--- src/rtl/mu0_bus_pkg.sv ---
// Shared types and default widths for the MU0 memory bus and its arbiter.
package mu0_bus_pkg;

   localparam int ADDR_W_DEF = 12;
   localparam int DATA_W_DEF = 16;

   typedef enum logic [1:0] {
      IDLE      = 2'd0,
      ISSUE     = 2'd1,
      READ_DATA = 2'd2
   } state_t;

   typedef logic master_id_t;

endpackage

--- src/rtl/mu0_rr_pick.sv ---
// Two-way grant chooser: single requester wins outright; on a tie either
// master 0 (fixed) or the master that did not go last (round-robin).
module mu0_rr_pick
   import mu0_bus_pkg::*;
(
   input  logic [1:0] req,
   input  master_id_t last,
   input  logic       fixed,
   output master_id_t owner
);

   // Resolve the owner from the request pair and the previous owner
   always_comb begin
      owner = 1'b0;
      case (req)
         2'b01: owner = 1'b0;
         2'b10: owner = 1'b1;
         2'b11: begin
            if (fixed) begin
               owner = 1'b0;
            end else begin
               owner = ~last;
            end
         end
         default: owner = 1'b0;
      endcase
   end

endmodule

--- src/rtl/mu0_mem_arbiter.sv ---
// Arbiter sharing the single-port MU0 memory between the CPU (master 0) and
// the loader (master 1). Requests are latched on grant so the memory sees a
// stable address/data for the whole access; strobes and waitrequests leave
// on flops computed from the next-state decision.
module mu0_mem_arbiter
   import mu0_bus_pkg::*;
#(
   parameter int ADDR_W         = ADDR_W_DEF,
   parameter int DATA_W         = DATA_W_DEF,
   parameter bit FIXED_PRIORITY = 1'b0
) (
   input  logic              clk,
   input  logic              rst,
   input  logic [ADDR_W-1:0] m0_address,
   input  logic              m0_read,
   input  logic              m0_write,
   input  logic [DATA_W-1:0] m0_writedata,
   output logic [DATA_W-1:0] m0_readdata,
   output logic              m0_waitrequest,
   input  logic [ADDR_W-1:0] m1_address,
   input  logic              m1_read,
   input  logic              m1_write,
   input  logic [DATA_W-1:0] m1_writedata,
   output logic [DATA_W-1:0] m1_readdata,
   output logic              m1_waitrequest,
   output logic [ADDR_W-1:0] mem_address,
   output logic              mem_read,
   output logic              mem_write,
   output logic [DATA_W-1:0] mem_writedata,
   input  logic [DATA_W-1:0] mem_readdata,
   output logic              busy,
   output logic              protocol_error
);

   state_t            state_r, state_s;
   master_id_t        owner_r, owner_s, last_r, last_s, pick_s;
   logic              op_wr_r, op_wr_s;
   logic [ADDR_W-1:0] addr_r, addr_s;
   logic [DATA_W-1:0] wdata_r, wdata_s;
   logic              perr_r, perr_s;
   logic [1:0]        req_s;
   logic              sel_rd_s, sel_wr_s;
   logic [ADDR_W-1:0] sel_addr_s;
   logic [DATA_W-1:0] sel_wdata_s;
   logic              mem_read_s, mem_write_s, done_s, m0_wait_s, m1_wait_s;
   logic              mem_read_r, mem_write_r, m0_wait_r, m1_wait_r, busy_r;

   assign req_s = {m1_read | m1_write, m0_read | m0_write};

   mu0_rr_pick u_pick (
      .req   (req_s),
      .last  (last_r),
      .fixed (FIXED_PRIORITY),
      .owner (pick_s)
   );

   // Route the bus of the master that would win a grant this cycle
   always_comb begin
      if (pick_s == 1'b1) begin
         sel_rd_s    = m1_read;
         sel_wr_s    = m1_write;
         sel_addr_s  = m1_address;
         sel_wdata_s = m1_writedata;
      end else begin
         sel_rd_s    = m0_read;
         sel_wr_s    = m0_write;
         sel_addr_s  = m0_address;
         sel_wdata_s = m0_writedata;
      end
   end

   // Next state, grant latches, round-robin history and sticky error
   always_comb begin
      state_s = state_r;
      owner_s = owner_r;
      last_s  = last_r;
      op_wr_s = op_wr_r;
      addr_s  = addr_r;
      wdata_s = wdata_r;
      perr_s  = perr_r;
      case (state_r)
         IDLE: begin
            if (req_s != 2'b00) begin
               state_s = ISSUE;
               owner_s = pick_s;
               op_wr_s = sel_wr_s;   // write wins when both strobes are set
               addr_s  = sel_addr_s;
               wdata_s = sel_wdata_s;
               perr_s  = perr_r | (sel_rd_s & sel_wr_s);
            end else begin
               state_s = IDLE;
            end
         end
         ISSUE: begin
            if (op_wr_r) begin
               state_s = IDLE;
               last_s  = owner_r;
            end else begin
               state_s = READ_DATA;
            end
         end
         READ_DATA: begin
            state_s = IDLE;
            last_s  = owner_r;
         end
         default: state_s = IDLE;
      endcase
   end

   // Bus-facing strobes for the upcoming cycle, registered below
   always_comb begin
      mem_write_s = (state_s == ISSUE) && op_wr_s;
      mem_read_s  = (state_s == ISSUE) && !op_wr_s;
      done_s      = mem_write_s || (state_s == READ_DATA);
      m0_wait_s   = !(done_s && (owner_s == 1'b0));
      m1_wait_s   = !(done_s && (owner_s == 1'b1));
   end

   // State, latches and registered outputs; reset abandons any access
   always_ff @(posedge clk or posedge rst) begin
      if (rst) begin
         state_r     <= IDLE;
         owner_r     <= 1'b0;
         last_r      <= 1'b1;
         op_wr_r     <= 1'b0;
         addr_r      <= {ADDR_W{1'b0}};
         wdata_r     <= {DATA_W{1'b0}};
         perr_r      <= 1'b0;
         mem_read_r  <= 1'b0;
         mem_write_r <= 1'b0;
         m0_wait_r   <= 1'b1;
         m1_wait_r   <= 1'b1;
         busy_r      <= 1'b0;
      end else begin
         state_r     <= state_s;
         owner_r     <= owner_s;
         last_r      <= last_s;
         op_wr_r     <= op_wr_s;
         addr_r      <= addr_s;
         wdata_r     <= wdata_s;
         perr_r      <= perr_s;
         mem_read_r  <= mem_read_s;
         mem_write_r <= mem_write_s;
         m0_wait_r   <= m0_wait_s;
         m1_wait_r   <= m1_wait_s;
         busy_r      <= (state_s != IDLE);
      end
   end

   assign mem_address    = addr_r;
   assign mem_writedata  = wdata_r;
   assign mem_read       = mem_read_r;
   assign mem_write      = mem_write_r;
   assign m0_waitrequest = m0_wait_r;
   assign m1_waitrequest = m1_wait_r;
   assign busy           = busy_r;
   assign protocol_error = perr_r;

   // Memory data passes straight through to the owner in its completion cycle
   assign m0_readdata = ((state_r == READ_DATA) && (owner_r == 1'b0)) ? mem_readdata : {DATA_W{1'b0}};
   assign m1_readdata = ((state_r == READ_DATA) && (owner_r == 1'b1)) ? mem_readdata : {DATA_W{1'b0}};

endmodule
--- config.mk ---
export PLATFORM = ihp-sg13g2
export DESIGN_NAME = mu0_mem_arbiter
export DESIGN_NICKNAME = d
export VERILOG_FILES = /design/src/rtl/mu0_bus_pkg.sv /design/src/rtl/mu0_rr_pick.sv /design/src/rtl/mu0_mem_arbiter.sv
export SDC_FILE = /design/constraint.sdc
export NUM_CORES = 1
export LEC_CHECK = 0
export BUFFER_PORTS_ARGS = -buffer_cell sg13g2_buf_4
export CAP_MARGIN = 20
export CORE_MARGIN = 35
export CORE_UTILIZATION = 46
export CTS_BUF_LIST = sg13g2_buf_8
export DETAILED_ROUTE_END_ITERATION = 16
export GPL_TIMING_DRIVEN = 0
export HOLD_SLACK_MARGIN = 0.08
export PLACE_DENSITY = 0.85
export SLEW_MARGIN = 15
export SYNTH_ARGS = -nofsm -noshare
export SYNTH_HDL_FRONTEND = slang
export SYNTH_SLANG_ARGS = --single-unit
--- constraint.sdc ---
create_clock -name clk -period 1.3 [get_ports clk]
set_input_delay 0.13 -clock clk [delete_from_list [all_inputs] [get_ports clk]]
set_output_delay 0.13 -clock clk [all_outputs]
set_load 0.05 [all_outputs]
--- ihp-sg13g2_excerpts/config.mk ---
# Excerpt of ihp-sg13g2/config.mk
# A value set with ?= is a default, which the design's own settings replace.
export DONT_USE_CELLS += \
sg13g2_lgcp_1 \
sg13g2_sighold \
sg13g2_slgcp_1 \
sg13g2_dfrbp_2
export IO_PLACER_V ?= Metal2
export IO_PLACER_H ?= Metal3
export CORE_MARGIN ?= 17.5
export PLACE_DENSITY ?= 0.65
export MIN_ROUTING_LAYER    ?= Metal2
export MAX_ROUTING_LAYER    ?= Metal5
--- ihp-sg13g2_excerpts/tech.lef ---
# Excerpt of ihp-sg13g2/lef/sg13g2_tech.lef
LAYER Metal1
  TYPE ROUTING ;
  DIRECTION HORIZONTAL ;
  PITCH 0.42 ;
  WIDTH 0.16 ;
END Metal1
LAYER Metal2
  TYPE ROUTING ;
  DIRECTION VERTICAL ;
  PITCH 0.48 ;
  WIDTH 0.20 ;
END Metal2
LAYER Metal3
  TYPE ROUTING ;
  DIRECTION HORIZONTAL ;
  PITCH 0.42 ;
  WIDTH 0.20 ;
END Metal3
LAYER Metal4
  TYPE ROUTING ;
  DIRECTION VERTICAL ;
  PITCH 0.48 ;
  WIDTH 0.20 ;
END Metal4
LAYER Metal5
  TYPE ROUTING ;
  DIRECTION HORIZONTAL ;
  PITCH 0.42 ;
  WIDTH 0.20 ;
END Metal5
# Excerpt of ihp-sg13g2/lef/sg13g2_stdcell.lef
SITE CoreSite
  CLASS CORE ;
  SIZE 0.48 BY 3.78 ;
END CoreSite
--- ihp-sg13g2_excerpts/setRC.tcl ---
# Excerpt of ihp-sg13g2/setRC.tcl
# Resistance in kohm and capacitance in pF, per um of wire. Final timing uses extracted values instead.
set_layer_rc -layer Metal2 -resistance 2.53519E-03 -capacitance 1.69121E-04
set_layer_rc -layer Metal3 -resistance 1.54329E-03 -capacitance 1.82832E-04
set_layer_rc -layer Metal4 -resistance 6.31424E-04 -capacitance 1.66454E-04
set_layer_rc -layer Metal5 -resistance 6.84051E-04 -capacitance 8.57431E-05
set_wire_rc -signal -resistance 2.07259E-03 -capacitance 1.73072E-04
set_wire_rc -clock -resistance 2.48603E-03 -capacitance 1.44812E-04
--- ihp-sg13g2_excerpts/cells.lib ---
/* Excerpt of the cell library that the flow read, with its values unchanged. It holds, for a
   selection of cell families, the type with the most total area after synthesis of the first run.
   Some cells of the worst setup path after synthesis of the first run are included. Some of that
   path's arcs have their delay table, with only the index points near the path's slews and loads.
   Further tables are examples, with their first few index points only. Other cells, attributes and
   tables are omitted. */
/* ihp-sg13g2/lib/sg13g2_stdcell_typ_1p20V_25C.lib */
library (sg13g2_stdcell_typ_1p20V_25C) {
  delay_model : table_lookup;
  capacitive_load_unit (1,pf);
  leakage_power_unit : "1pW";
  time_unit : "1ns";
  voltage_unit : "1V";
  input_threshold_pct_fall : 50;
  input_threshold_pct_rise : 50;
  nom_temperature : 25;
  nom_voltage : 1.2;
  output_threshold_pct_fall : 50;
  output_threshold_pct_rise : 50;
  slew_lower_threshold_pct_fall : 20;
  slew_lower_threshold_pct_rise : 20;
  slew_upper_threshold_pct_fall : 80;
  slew_upper_threshold_pct_rise : 80;
  operating_conditions (sg13g2_stdcell_typ_1p20V_25C) {
    process : 1;
    temperature : 25;
    voltage : 1.2;
  }
  power_lut_template (POWER_7x7ds1) {
    variable_1 : input_transition_time;
    variable_2 : total_output_net_capacitance;
  }
  lu_table_template (TIMING_DELAY_7x7ds1) {
    variable_1 : input_net_transition;
    variable_2 : total_output_net_capacitance;
  }
  power_lut_template (passive_POWER_7x1ds1) {
    variable_1 : input_transition_time;
  }
  cell (sg13g2_a21o_1) {
    area : 12.7008;
    cell_leakage_power : 158.296;
    pin (X) {
      direction : "output";
      function : "((A1*A2)+B1)";
    }
    pin (A1) {
      direction : "input";
      capacitance : 0.00271758;
    }
    pin (A2) {
      direction : "input";
      capacitance : 0.00280734;
    }
    pin (B1) {
      direction : "input";
      capacitance : 0.00263163;
    }
  }
  cell (sg13g2_and2_1) {
    area : 9.072;
    cell_leakage_power : 137.61;
    pin (X) {
      direction : "output";
      function : "(A*B)";
      timing () {
        related_pin : "B";
        timing_sense : positive_unate;
        timing_type : combinational;
        cell_rise (TIMING_DELAY_7x7ds1) {
          index_1 ("0.0186, 0.0966");
          index_2 ("0.001, 0.0234, 0.039, 0.0648, 0.108");
          values ( \
            "0.0708644, 0.139707, 0.183297, 0.254913, 0.374553", \
            "0.101782, 0.171414, 0.21506, 0.286705, 0.406499" \
          );
        }
      }
    }
    pin (A) {
      direction : "input";
      capacitance : 0.00254256;
    }
    pin (B) {
      direction : "input";
      capacitance : 0.00253612;
    }
  }
  cell (sg13g2_buf_1) {
    area : 7.2576;
    pin (X) {
      direction : "output";
      function : "A";
      timing () {
        related_pin : "A";
        timing_sense : positive_unate;
        timing_type : combinational;
        cell_rise (TIMING_DELAY_7x7ds1) {
          index_1 ("0.0186, 0.0966, 0.174");
          index_2 ("0.001, 0.0234");
          values ( \
            "0.0497009, 0.115315", \
            "0.0829743, 0.149228", \
            "0.103788, 0.170779" \
          );
        }
      }
    }
    pin (A) {
      direction : "input";
      capacitance : 0.00226339;
    }
  }
  cell (sg13g2_buf_2) {
    area : 9.072;
    cell_leakage_power : 181.545;
    pin (X) {
      direction : "output";
      function : "A";
      timing () {
        related_pin : "A";
        timing_sense : positive_unate;
        timing_type : combinational;
        cell_rise (TIMING_DELAY_7x7ds1) {
          index_1 ("0.0186, 0.0966");
          index_2 ("0.001, 0.0468, 0.078");
          values ( \
            "0.0560683, 0.126202, 0.169967", \
            "0.0935084, 0.164723, 0.20844" \
          );
        }
      }
    }
    pin (A) {
      direction : "input";
      capacitance : 0.00261926;
    }
  }
  cell (sg13g2_dfrbpq_1) {
    area : 48.9888;
    cell_leakage_power : 510.516;
    pin (Q) {
      direction : "output";
      function : "IQ";
      timing () {
        related_pin : "CLK";
        timing_sense : non_unate;
        timing_type : rising_edge;
        cell_rise (TIMING_DELAY_7x7ds1) {
          index_1 ("0.0186, 0.0966");
          index_2 ("0.001, 0.0234");
          values ( \
            "0.156312, 0.221556", \
            "0.193883, 0.259702" \
          );
        }
      }
    }
    pin (CLK) {
      direction : "input";
      capacitance : 0.00276968;
      internal_power () {
        rise_power (passive_POWER_7x1ds1) {
          index_1 ("0.0186, 0.0966");
          values ( \
            "0.0110468, 0.0106605" \
          );
        }
      }
    }
    pin (D) {
      direction : "input";
      capacitance : 0.00141962;
    }
    pin (RESET_B) {
      direction : "input";
      capacitance : 0.00508666;
    }
    ff (IQ,IQN) {
      clear : "RESET_B'";
      clocked_on : "CLK";
      next_state : "D";
    }
  }
  cell (sg13g2_mux2_1) {
    area : 18.144;
    cell_leakage_power : 246.339;
    pin (X) {
      direction : "output";
      function : "(!S*A0)+(S*A1)";
      internal_power () {
        related_pin : "S";
        rise_power (POWER_7x7ds1) {
          index_1 ("0.0186, 0.0966");
          index_2 ("0.001, 0.0234, 0.039");
          values ( \
            "0.00907677, 0.00945737, 0.00948487", \
            "0.00898543, 0.00934673, 0.00940513" \
          );
        }
      }
    }
    pin (A0) {
      direction : "input";
      capacitance : 0.00278055;
    }
    pin (A1) {
      direction : "input";
      capacitance : 0.00288461;
    }
    pin (S) {
      direction : "input";
      capacitance : 0.00505031;
    }
  }
  cell (sg13g2_nor2b_1) {
    area : 9.072;
    pin (Y) {
      direction : "output";
      function : "!(A+!B_N)";
      timing () {
        related_pin : "B_N";
        timing_sense : positive_unate;
        timing_type : combinational;
        cell_rise (TIMING_DELAY_7x7ds1) {
          index_1 ("0.0186, 0.0966");
          index_2 ("0.001, 0.0234, 0.039");
          values ( \
            "0.0718906, 0.203199, 0.292994", \
            "0.105429, 0.236985, 0.327056" \
          );
        }
      }
    }
    pin (A) {
      direction : "input";
      capacitance : 0.00292348;
    }
    pin (B_N) {
      direction : "input";
      capacitance : 0.00226593;
    }
  }
}
# == Word level (Yosys, flattened, before mapping) ==
# Index checks and enable logic that the tools add are counted.
# classes
n_addsub,0
mul,0
div_mod_pow,0
magnitude_cmp,0
n_eq_ne,7
shift,0
n_mux,16
bitwise_logic,7
reduce_logical,16
# op_table
operator,count
$mux 16,3
$mux 12,1
$eq 2x2->1 const B,4
$mux 1,8
$logic_and 1x1->1,6
$reduce_bool 2->1,3
$eq 2x1->1 const B,2
$pmux 1 s2,2
$pmux 2 s2,1
$reduce_and 2->1,2
$logic_not 1->1,3
$not 1->1,3
$or 1x1->1,3
$logic_not 2->1,1
$mux 2,1
$ne 2x2->1 const B,1
$and 1x1->1,1
$logic_or 1x1->1,1
# totals
ff_bits,39
latchBits,0
mem_bits_rw,0
romBits,0
inputBits,78
output_inout_bits,66
n_memories,0

# == Logic depth before layout (Yosys ltp) ==
# Gate-level depths: netlist of the first run.
# depth
ltp_word,10
ltp_mapped,7
ltp_nobuf,5

# == Modules after synthesis ==
# From an unflattened synthesis of the first run, not the netlist that was laid out.
# unflattened
hier_cells,173
hier_area_um2,3719.5
# modules_own_cells
mod,n_inst,cells_per_inst,area_per_inst_um2,seq_area_each_um2
mu0_mem_arbiter,1,171,3701.4,1910.6
mu0_rr_pick,1,2,18.1,0.0

# == Least setup slack after synthesis of the first run ==
# OpenSTA, ideal clock, no wires.
# synth_path
path_type,reg-to-output
from,register state_r[1]
to,output port m0_readdata[10]
t_arrival_ps,882
required_ps,1170
setup_slack_ps,288
path_stages_with_launch,6
path_buffers,2
cell_sequence,dfrbpq_1 -> nor2b_1 -> and2_1 -> buf_1 -> buf_2 -> and2_1
# synth_via
elab_chain_len,3
# synth_lines
item,line,rtl
start: declaration,mu0_mem_arbiter.sv:35,"state_t state_r, state_s;"
start signal: assignment,mu0_mem_arbiter.sv:135,state_r <= state_s;
$eq 2x2->1,mu0_mem_arbiter.sv:160,assign m0_readdata = ((state_r == READ_DATA) && (owner_r == 1'b0)) ? mem_readdata : {DATA_W{1'b0}};
$logic_and 1x1->1,mu0_mem_arbiter.sv:160,
$mux 16,mu0_mem_arbiter.sv:160,
end: declaration,mu0_mem_arbiter.sv:18,"output logic [DATA_W-1:0] m0_readdata,"
# No other way between the ends.

# == Worst setup path in the final report of the first run ==
# layout_path
from,register state_r[1]
to,output port m1_readdata[8]
# layout_via
elab_chain_len,3
# layout_lines
item,line,rtl
$eq 2x2->1,mu0_mem_arbiter.sv:161,assign m1_readdata = ((state_r == READ_DATA) && (owner_r == 1'b1)) ? mem_readdata : {DATA_W{1'b0}};
$logic_and 1x1->1,mu0_mem_arbiter.sv:161,
$mux 16,mu0_mem_arbiter.sv:161,
end: declaration,mu0_mem_arbiter.sv:24,"output logic [DATA_W-1:0] m1_readdata,"
# No other way between the ends.

# == Use of the excerpt's cells after synthesis of the first run ==
# synth_cell_usage
cell,count,area_um2
dfrbpq_1,39,1910.6
mux2_1,57,1034.2
and2_1,35,317.5
a21o_1,6,76.2
buf_2,6,54.4
nor2b_1,4,36.3
buf_1,2,14.5
other types (13),30,277.6
total,179,3721.3

# == Slew, load and delay along the worst setup path after synthesis of the first run ==
# OpenSTA, ideal clock, no wires.
# synth_launch
path_type,reg-to-output
launch_clk_at_ns,0.0000
# synth_path_arcs
cell,pins,edges,input_transition_ns,fanout,output_load_pF,arc_delay_ns,t_out_ns
dfrbpq_1,CLK to Q,rise to rise,0.0000,5,0.0137,0.1844,0.1844
nor2b_1,B_N to Y,rise to rise,0.0660,3,0.0081,0.1341,0.3185
and2_1,B to X,rise to rise,0.0887,1,0.0023,0.1027,0.4212
buf_1,A to X,rise to rise,0.0253,7,0.0182,0.1030,0.5241
buf_2,A to X,rise to rise,0.0831,10,0.0259,0.1256,0.6498
and2_1,B to X,rise to rise,0.0650,1,0.0500,0.2327,0.8825
# synth_capture
t_arrival_ns,0.8825
required_ns,1.1700
setup_slack_ns,0.2875

==> results of run 1 <==
[metal layers]
metal	vias to the layer above	wire length, um	track usage	part of all wire
Metal1	972	-	-	-
Metal2	798	8126	0.1896	0.66
Metal3	6	4243	0.07960	0.34
Metal4	0	36	0	0.0029
Metal5	-	0	0	0
[worst min path at each step]
stage	startpoint	to	slack, ps	depth (start not counted)
global placement	protocol_error	protocol_error	280	1
CTS	m1_write	mem_read	200	3
floorplan	m1_write	mem_read	280	2
global route	m1_write	mem_read	210	3
finish	m1_write	mem_read	210	3
detailed placement	protocol_error	protocol_error	280	1
[state kept, by name, indices dropped and copies added (netlist names)]
register / flops
busy: 1
m0_waitrequest: 1
mem_writedata: 16
protocol_error: 1
m1_waitrequest: 1
last_r: 1
op_wr_r: 1
mem_write: 1
state_r: 2
mem_read: 1
mem_address: 12
owner_r: 1
[kinds of logic (layout without fill, tap and decap cells)]
family,Yosys count,in the layout,share of synthesized area
buf+inv,16,185,0.04047
simple gates,56,56,0.1355
flops,39,39,0.5134
compound gates,11,11,0.03267
mux,57,57,0.2779
[per-stage QoR]
stage / util / worst slack (ps) / total power, mW / instance area, um^2 / cells
after floorplan: - / 283.5 / 4.834 / 3721 / 179
after global placement: 0.7429 / -4.828 / 5.989 / 5797 / 322
after detailed placement: 0.7568 / -226.7 / 6.110 / 5906 / 337
after CTS: 0.7852 / -2.386 / 6.950 / 6127 / 345
after global routing: 0.7891 / 0.1672 / 7.172 / 6158 / 348
final: 0.7891 / 63.31 / 6.907 / 6158 / 348
[worst max-delay path, delay by kind of cell (launching register included)]
family                 cells  cell delay (ps)
flip-flops                 1              210
buffers and inverters      3              340
AND/OR/NAND/NOR            3              400
[layout make-up]
class | instances | area (um^2) | area share
clock inverter | 1 | 5.443 | 0.0008839
inverter | 6 | 34.47 | 0.005598
sequential | 39 | 1912 | 0.3105
multi-input combinational | 124 | 1671 | 0.2714
buffer | 8 | 101.6 | 0.01650
timing repair buffer | 161 | 2221 | 0.3606
clock buffer | 9 | 212.3 | 0.03447
[synthesized netlist by cell type]
cell type,n
mux2_1,57
dfrbpq_1,39
and2_1,35
a21o_1,6
buf_2,6
inv_1,5
nor2_1,5
nor2b_1,4
a21oi_1,3
nand2_1,3
nand2b_1,3
buf_1,2
buf_8,2
o21ai_1,2
or2_1,2
and3_1,1
inv_2,1
nand2b_2,1
nor2_2,1
nor3_1,1
[cells in the final DEF (no fill, tap or decap), drive strengths merged]
cell type	instances
or2	2
buf	178
nand2	3
nor3	1
a21oi	3
inv	7
and3	1
nand2b	4
dfrbpq	39
mux2	57
o21ai	2
nor2b	4
a21o	6
and2	35
nor2	6
[power by group through the flow]
stage / combinational (mW) / clock [mW] / sequential, mW
detailed placement: 3.45 / 0 / 2.66
floorplan: 1.45 / 0 / 3.38
CTS: 3.47 / 0.817 / 2.67
finish: 3.44 / 0.806 / 2.66
global route: 3.61 / 0.848 / 2.71
global placement: 3.34 / 0 / 2.65
[repair_timing]
| action | in CTS | in global routing |
|---|---|---|
| setup buffers | 0 | 3 |
| hold buffers | 0 | 0 |
| pin swaps | 0 | 1 |
| gates resized for setup | 8 | 3 |
| endpoints found under the setup margin | 24 | 27 |
==> flow_summary.ini, run 1 <==
[status]
status = completed

[synthesis]
yosysTopAreaCellShare = 0.5134
avgSynthCellArea_um2 = 20.79
syn_area_um2 = 3721
syn_inst = 179
synth_top_cell_by_area = dfrbpq_1
ys_seq_area_frac = 0.5134
synth_cell_types = 20
yosysWarningCount = 1
synth.area.top_cells = dfrbpq_1, mux2_1, and2_1, a21o_1, buf_2
syn_nets = 257
ys_ff_latch = 39

[finish]
fill_cells = 343
final_nets = 427
final_layout_size_suffix_gt1_frac = 0.4971
area_growth_pct = 65.48
diodes = 0

[floorplanning]
taps = 0
die_y_um = 159.9
rows = 23
coreArea_um2 = 7804
die-width_um = 159.9
start_util = 0.4769
pin_count = 144
die_area_um2 = 25580

[cts]
cts.sinks = 39
path_clk_slew_ps = 30
clockRootBuffer = buf_8
htreeDepth = 3
cts_tree = done
cts_buffers = 9
clk_path_buf_depth = 2
clock_latency_ps = 170

[grt]
grt_use_total = 0.06434
grt_start_max_net_pins = 9
grt_pass1_vias = 1914
grt_overflow = 0
grt_pass1_wl_um = 17110
antenna_found_initial = 0

[setup_path]
r2r_end = mem_address[11]
critical_path.endpoint_type = primary output
crit_required_ps = 1170
slowest_delay_ps = 210
r2r_start = last_r
cpMostUsedCell = buf_2
cp.arrival_ps = 1110
start_kind = flip-flop
critPathSlowestCell = dfrbpq_2
endpoint = m1_readdata[8]
r2r_cells = 5
crit_type = reg -> out
crit_start = state_r[1]
regToRegSetupSlack_ps = 90
critical_path.cell_chain = nor2b_2 > and2_2 > buf_2 > buf_2 > and2_1 > buf_4
critPathMaxFanout = 8

[route]
wirelength_um = 12410
wl_per_cell_um = 35.65
ant_nets = 0
first_pass_iters = 4
via_per_inst = 5.103
dr.first_iter.drc_count = 86
vias = 1776
drc_errors = 0

[timing]
finalHoldViolations = 0
clock_skew_ps = 2.492
relSlewSlack = 0.9041
fin_crit_sh = 0.9513
timing.hold.ws_ps = 208.4
tightest_slew_ps = 240.6
final.setup.tns_ps = 0
rsz0062_at_grt = false
drv_fanout = 0
finalSetupViolCount = 0
slew_violations = 0
period_needed_ps = 1237
clock.fmax_mhz = 808.6

[pwr]
combPwrFrac = 0.498
vdd_drop_max_uv = 10500
power.leakage_nw = 165.2
seqPwrFrac = 0.386
swShare = 0.3379
pwr-share-clk = 0.117
p_per_area_nw_per_um2 = 1122
power.switching_mw = 2.334
intPower_mw = 4.573

[placement]
place_congestion = 0.5418
hpwl_um = 10990
io_buffers = 143

[hold_path]
hold_path_class = in -> reg

[run]
maxCapViolCount = 0
Power figures use the tool's default switching activity.
==> inputs of run 2 (changes only) <==
CAP_MARGIN = unset   (was 20)
MAX_ROUTING_LAYER = Metal4   (was unset)
SKIP_CTS_REPAIR_TIMING = 1   (was unset)
==> flow_summary.ini, run 2 (synthesized netlist as in run 1, its figures left out) <==
[status]
status = completed

[finish]
largest_register_ffs = 16
final_nets = 427
mostFrequentLayoutCell = buf_4
final_cell_mix = buf_4, mux2_1, dfrbpq_1
layoutNonFillerInstCount = 348
diodes = 0
final_util = 0.7891
final_layout_size_suffix_gt1_frac = 0.4971
fill_cells = 343
area_growth_pct = 65.48

[setup_path]
critPathSlowestCell = dfrbpq_2
critical_path.endpoint_type = primary output
crit_type = reg -> out
r2r_cells = 5
slowest_delay_ps = 210
cp.arrival_ps = 1100
cpMostUsedCell = buf_2
r2r_start = last_r
crit_required_ps = 1170
start_kind = flip-flop
r2r_end = mem_address[11]
endpoint = m1_readdata[8]
critical_path.cell_chain = nor2b_2 > and2_2 > buf_2 > buf_2 > and2_1 > buf_4
regToRegSetupSlack_ps = 100
critPathMaxFanout = 8
crit_start = state_r[1]

[timing]
period_needed_ps = 1229
relSlewSlack = 0.9030
rsz0062_at_grt = false
clock.fmax_mhz = 813.7
clock_skew_ps = 3.461
finalSetupViolCount = 0
timing.hold.ws_ps = 208.2
tightest_slew_ps = 243.2
drv_fanout = 0
slew_violations = 0
fin_crit_sh = 0.9453
finalHoldViolations = 0
worst_slack_ps = 71.11

[cts]
cts_tree = done
clock_latency_ps = 170
htreeDepth = 3
clockRootBuffer = buf_8
path_clk_slew_ps = 30
cts_buffers = 9
clk_path_buf_depth = 2
cts.sinks = 39

[pwr]
p_per_area_nw_per_um2 = 1122
vdd_drop_max_uv = 10550
total_power_mw = 6.910
power.leakage_nw = 165.2

[floorplanning]
die_y_um = 159.9
pin_count = 144
die-width_um = 159.9
rows = 23
die_area_um2 = 25580
coreArea_um2 = 7804
start_util = 0.4769
taps = 0

[hold_path]
hold_path_class = in -> reg
min_from = m1_write

[grt]
grt_pass1_wl_um = 17120
grt_overflow = 0
grt_use_total = 0.08907
antenna_found_initial = 0
grt_pass1_vias = 1944
grt_start_max_net_pins = 9

[placement]
post-place-cells = 337
place_congestion = 0.6735
io_buffers = 143
hpwl_um = 10990
place_ws_ps = -226.7

[route]
vias = 1790
wl_per_cell_um = 35.73
wl_metal2_um = 8158
first_pass_iters = 4
wl_metal3_um = 4238
dr.first_iter.drc_count = 74
wl_metal4_um = 39
via_per_inst = 5.144
wirelength_um = 12440
ant_nets = 0
drc_errors = 0

[run]
maxCapViolCount = 0
[run 2: cell counts in the layout (fill, tap and decap cells not counted)]
Identical to the previous run, type by type.
[run 2: through the flow]
step                instance area, um^2  TNS, ps
global placement                   5797   -59.33
floorplan                          3721        0
CTS                                6124    -4350
finish                             6158        0
global route                       6158        0
detailed placement                 5906    -1782
[run 2: report_power, final]
group / switching [mW] / internal (mW)
logic: 1.82 / 1.62
clock network: 0.301 / 0.509
registers: 0.221 / 2.44
total: 2.34 / 4.57
[run 2: worst min-delay path by stage]
stage,end,slack [ps],cells past startpoint
floorplan,mem_read,280,2
global placement,protocol_error,280,1
finish,mem_read,210,3
global route,mem_read,210,3
detailed placement,protocol_error,280,1
CTS,mem_read,200,3
[run 2: final cells by class]
type	count	area (um^2)	share of cell area
plain buffers	8	101.6	0.01650
clock buffers	9	212.3	0.03447
clock inverters	1	5.443	0.0008839
inverters	6	34.47	0.005598
multi-input cells	124	1671	0.2714
flip-flops and latches	39	1912	0.3105
repair buffers	161	2221	0.3606
[run 2: per-layer routing]
layer	part of all wire	vias up	GRT usage
Metal1	-	970	-
Metal4	0.0031	0	0
Metal2	0.66	808	0.1898
Metal5	0	-	-
Metal3	0.34	12	0.07987
[run 2: critical path, delay by kind of cell, from the launching register on]
kind	cells	cell delay, ps
flops	1	210
simple gates	3	400
buf+inv	3	330
==> inputs of run 3 (changes only) <==
CTS_BUF_LIST = sg13g2_buf_2 sg13g2_buf_4 sg13g2_buf_8   (was sg13g2_buf_8)
==> flow_summary.ini, run 3 (synthesized netlist as in run 1, its figures left out) <==
[grt]
grt_pass1_wl_um = 16930
grt_pass1_vias = 1937
grt_start_max_net_pins = 9
grt_use_total = 0.08807
grt_overflow = 0
antenna_found_initial = 0

[floorplanning]
rows = 23
taps = 0
die_area_um2 = 25580
die_y_um = 159.9
pin_count = 144
coreArea_um2 = 7804
start_util = 0.4769
die-width_um = 159.9

[timing]
finalSetupViolCount = 0
timing.hold.ws_ps = 157.8
period_needed_ps = 1263
fin_crit_sh = 0.9717
drv_fanout = 0
slew_violations = 0
clock_skew_ps = 5.019
clock.fmax_mhz = 791.7
tightest_slew_ps = 232.6
relSlewSlack = 0.9072
finalHoldViolations = 0
final.setup.tns_ps = 0

[finish]
final_cell_mix = buf_4, mux2_1, dfrbpq_1
diodes = 0
area_growth_pct = 65.58
mostFrequentLayoutCell = buf_4
final_layout_size_suffix_gt1_frac = 0.5000
largest_register_ffs = 16
final_nets = 427

[cts]
clockRootBuffer = buf_4
path_clk_slew_ps = 40
clk_path_buf_depth = 2
htreeDepth = 3
cts_buffers = 9
cts.sinks = 39
cts_tree = done
clock_latency_ps = 220

[route]
vias = 1789
wirelength_um = 12470
drc_errors = 0
first_pass_iters = 4
wl_per_cell_um = 35.83
via_per_inst = 5.141
ant_nets = 0
dr.first_iter.drc_count = 74

[setup_path]
cp.arrival_ps = 1130
crit_required_ps = 1170
critPathMaxFanout = 8
r2r_cells = 8
crit_type = reg -> out
start_kind = flip-flop
critical_path.endpoint_type = primary output

[pwr]
vdd_drop_max_uv = 7310
power.leakage_nw = 164.9
p_per_area_nw_per_um2 = 1077

[hold_path]
holdPathStages = 3
hold_path_class = in -> reg

[run]
maxCapViolCount = 0

[status]
status = completed

[placement]
hpwl_um = 10990
io_buffers = 143
place_congestion = 0.6735
## run 3: cell count changes in the layout (fill, tap and decap cells not counted)
cell	delta
and2_1	-1
and2_2	+1
buf_2	-2
buf_4	+3
buf_8	-1
## run 3: layout make-up
type	count	area (um^2)
fill	342	1642
multi-input combinational	124	1673
inverter	6	34.47
sequential	39	1912
clock buffer	9	130.6
clock inverter	1	5.443
buffer	8	101.6
timing repair buffer	161	2304
## run 3: final timing paths
path	start	to	slack, ps
setup / recovery	state_r[1]	m0_readdata[8]	40
hold / removal	m1_write	mem_read	160
setup reg to reg	state_r[0]	mem_writedata[12]	80
hold reg to reg	protocol_error	protocol_error	290
max in group asynchronous	rst	mem_address[2]	460
min in group asynchronous	rst	op_wr_r	270
## run 3: per-layer routing
metal | vias up | routed length [um] | global-route usage
Metal5 | - | 0 | -
Metal4 | 0 | 133 | 0
Metal3 | 12 | 4246 | 0.07933
Metal2 | 803 | 8089 | 0.1872
Metal1 | 974 | - | -
## run 3: worst max-delay path, stage by stage (launching register included)
cell      delay [ps]
dfrbpq_2         220
nor2b_2          140
and2_2           130
buf_2             90
buf_4            110
and2_1           100
buf_4            130
## run 3: per-stage QoR
step                      std cells  power, mW  setup slack (ps)  utilization  instance area (um^2)
after global placement          322      5.989            -4.828       0.7429                  5797
final                           348      6.635             36.85       0.7896                  6162
after CTS                       347      6.618            -233.5       0.7742                  6042
after global routing            348      6.901            -24.79       0.7896                  6162
after floorplan                 179      4.834             283.5            -                  3721
after detailed placement        337      6.110            -226.7       0.7568                  5906
## run 3: report_power, final
group / total, mW / internal (mW) / switching [mW]
registers: 2.66 / 2.44 / 0.222
clock network: 0.507 / 0.256 / 0.251
logic: 3.47 / 1.65 / 1.82
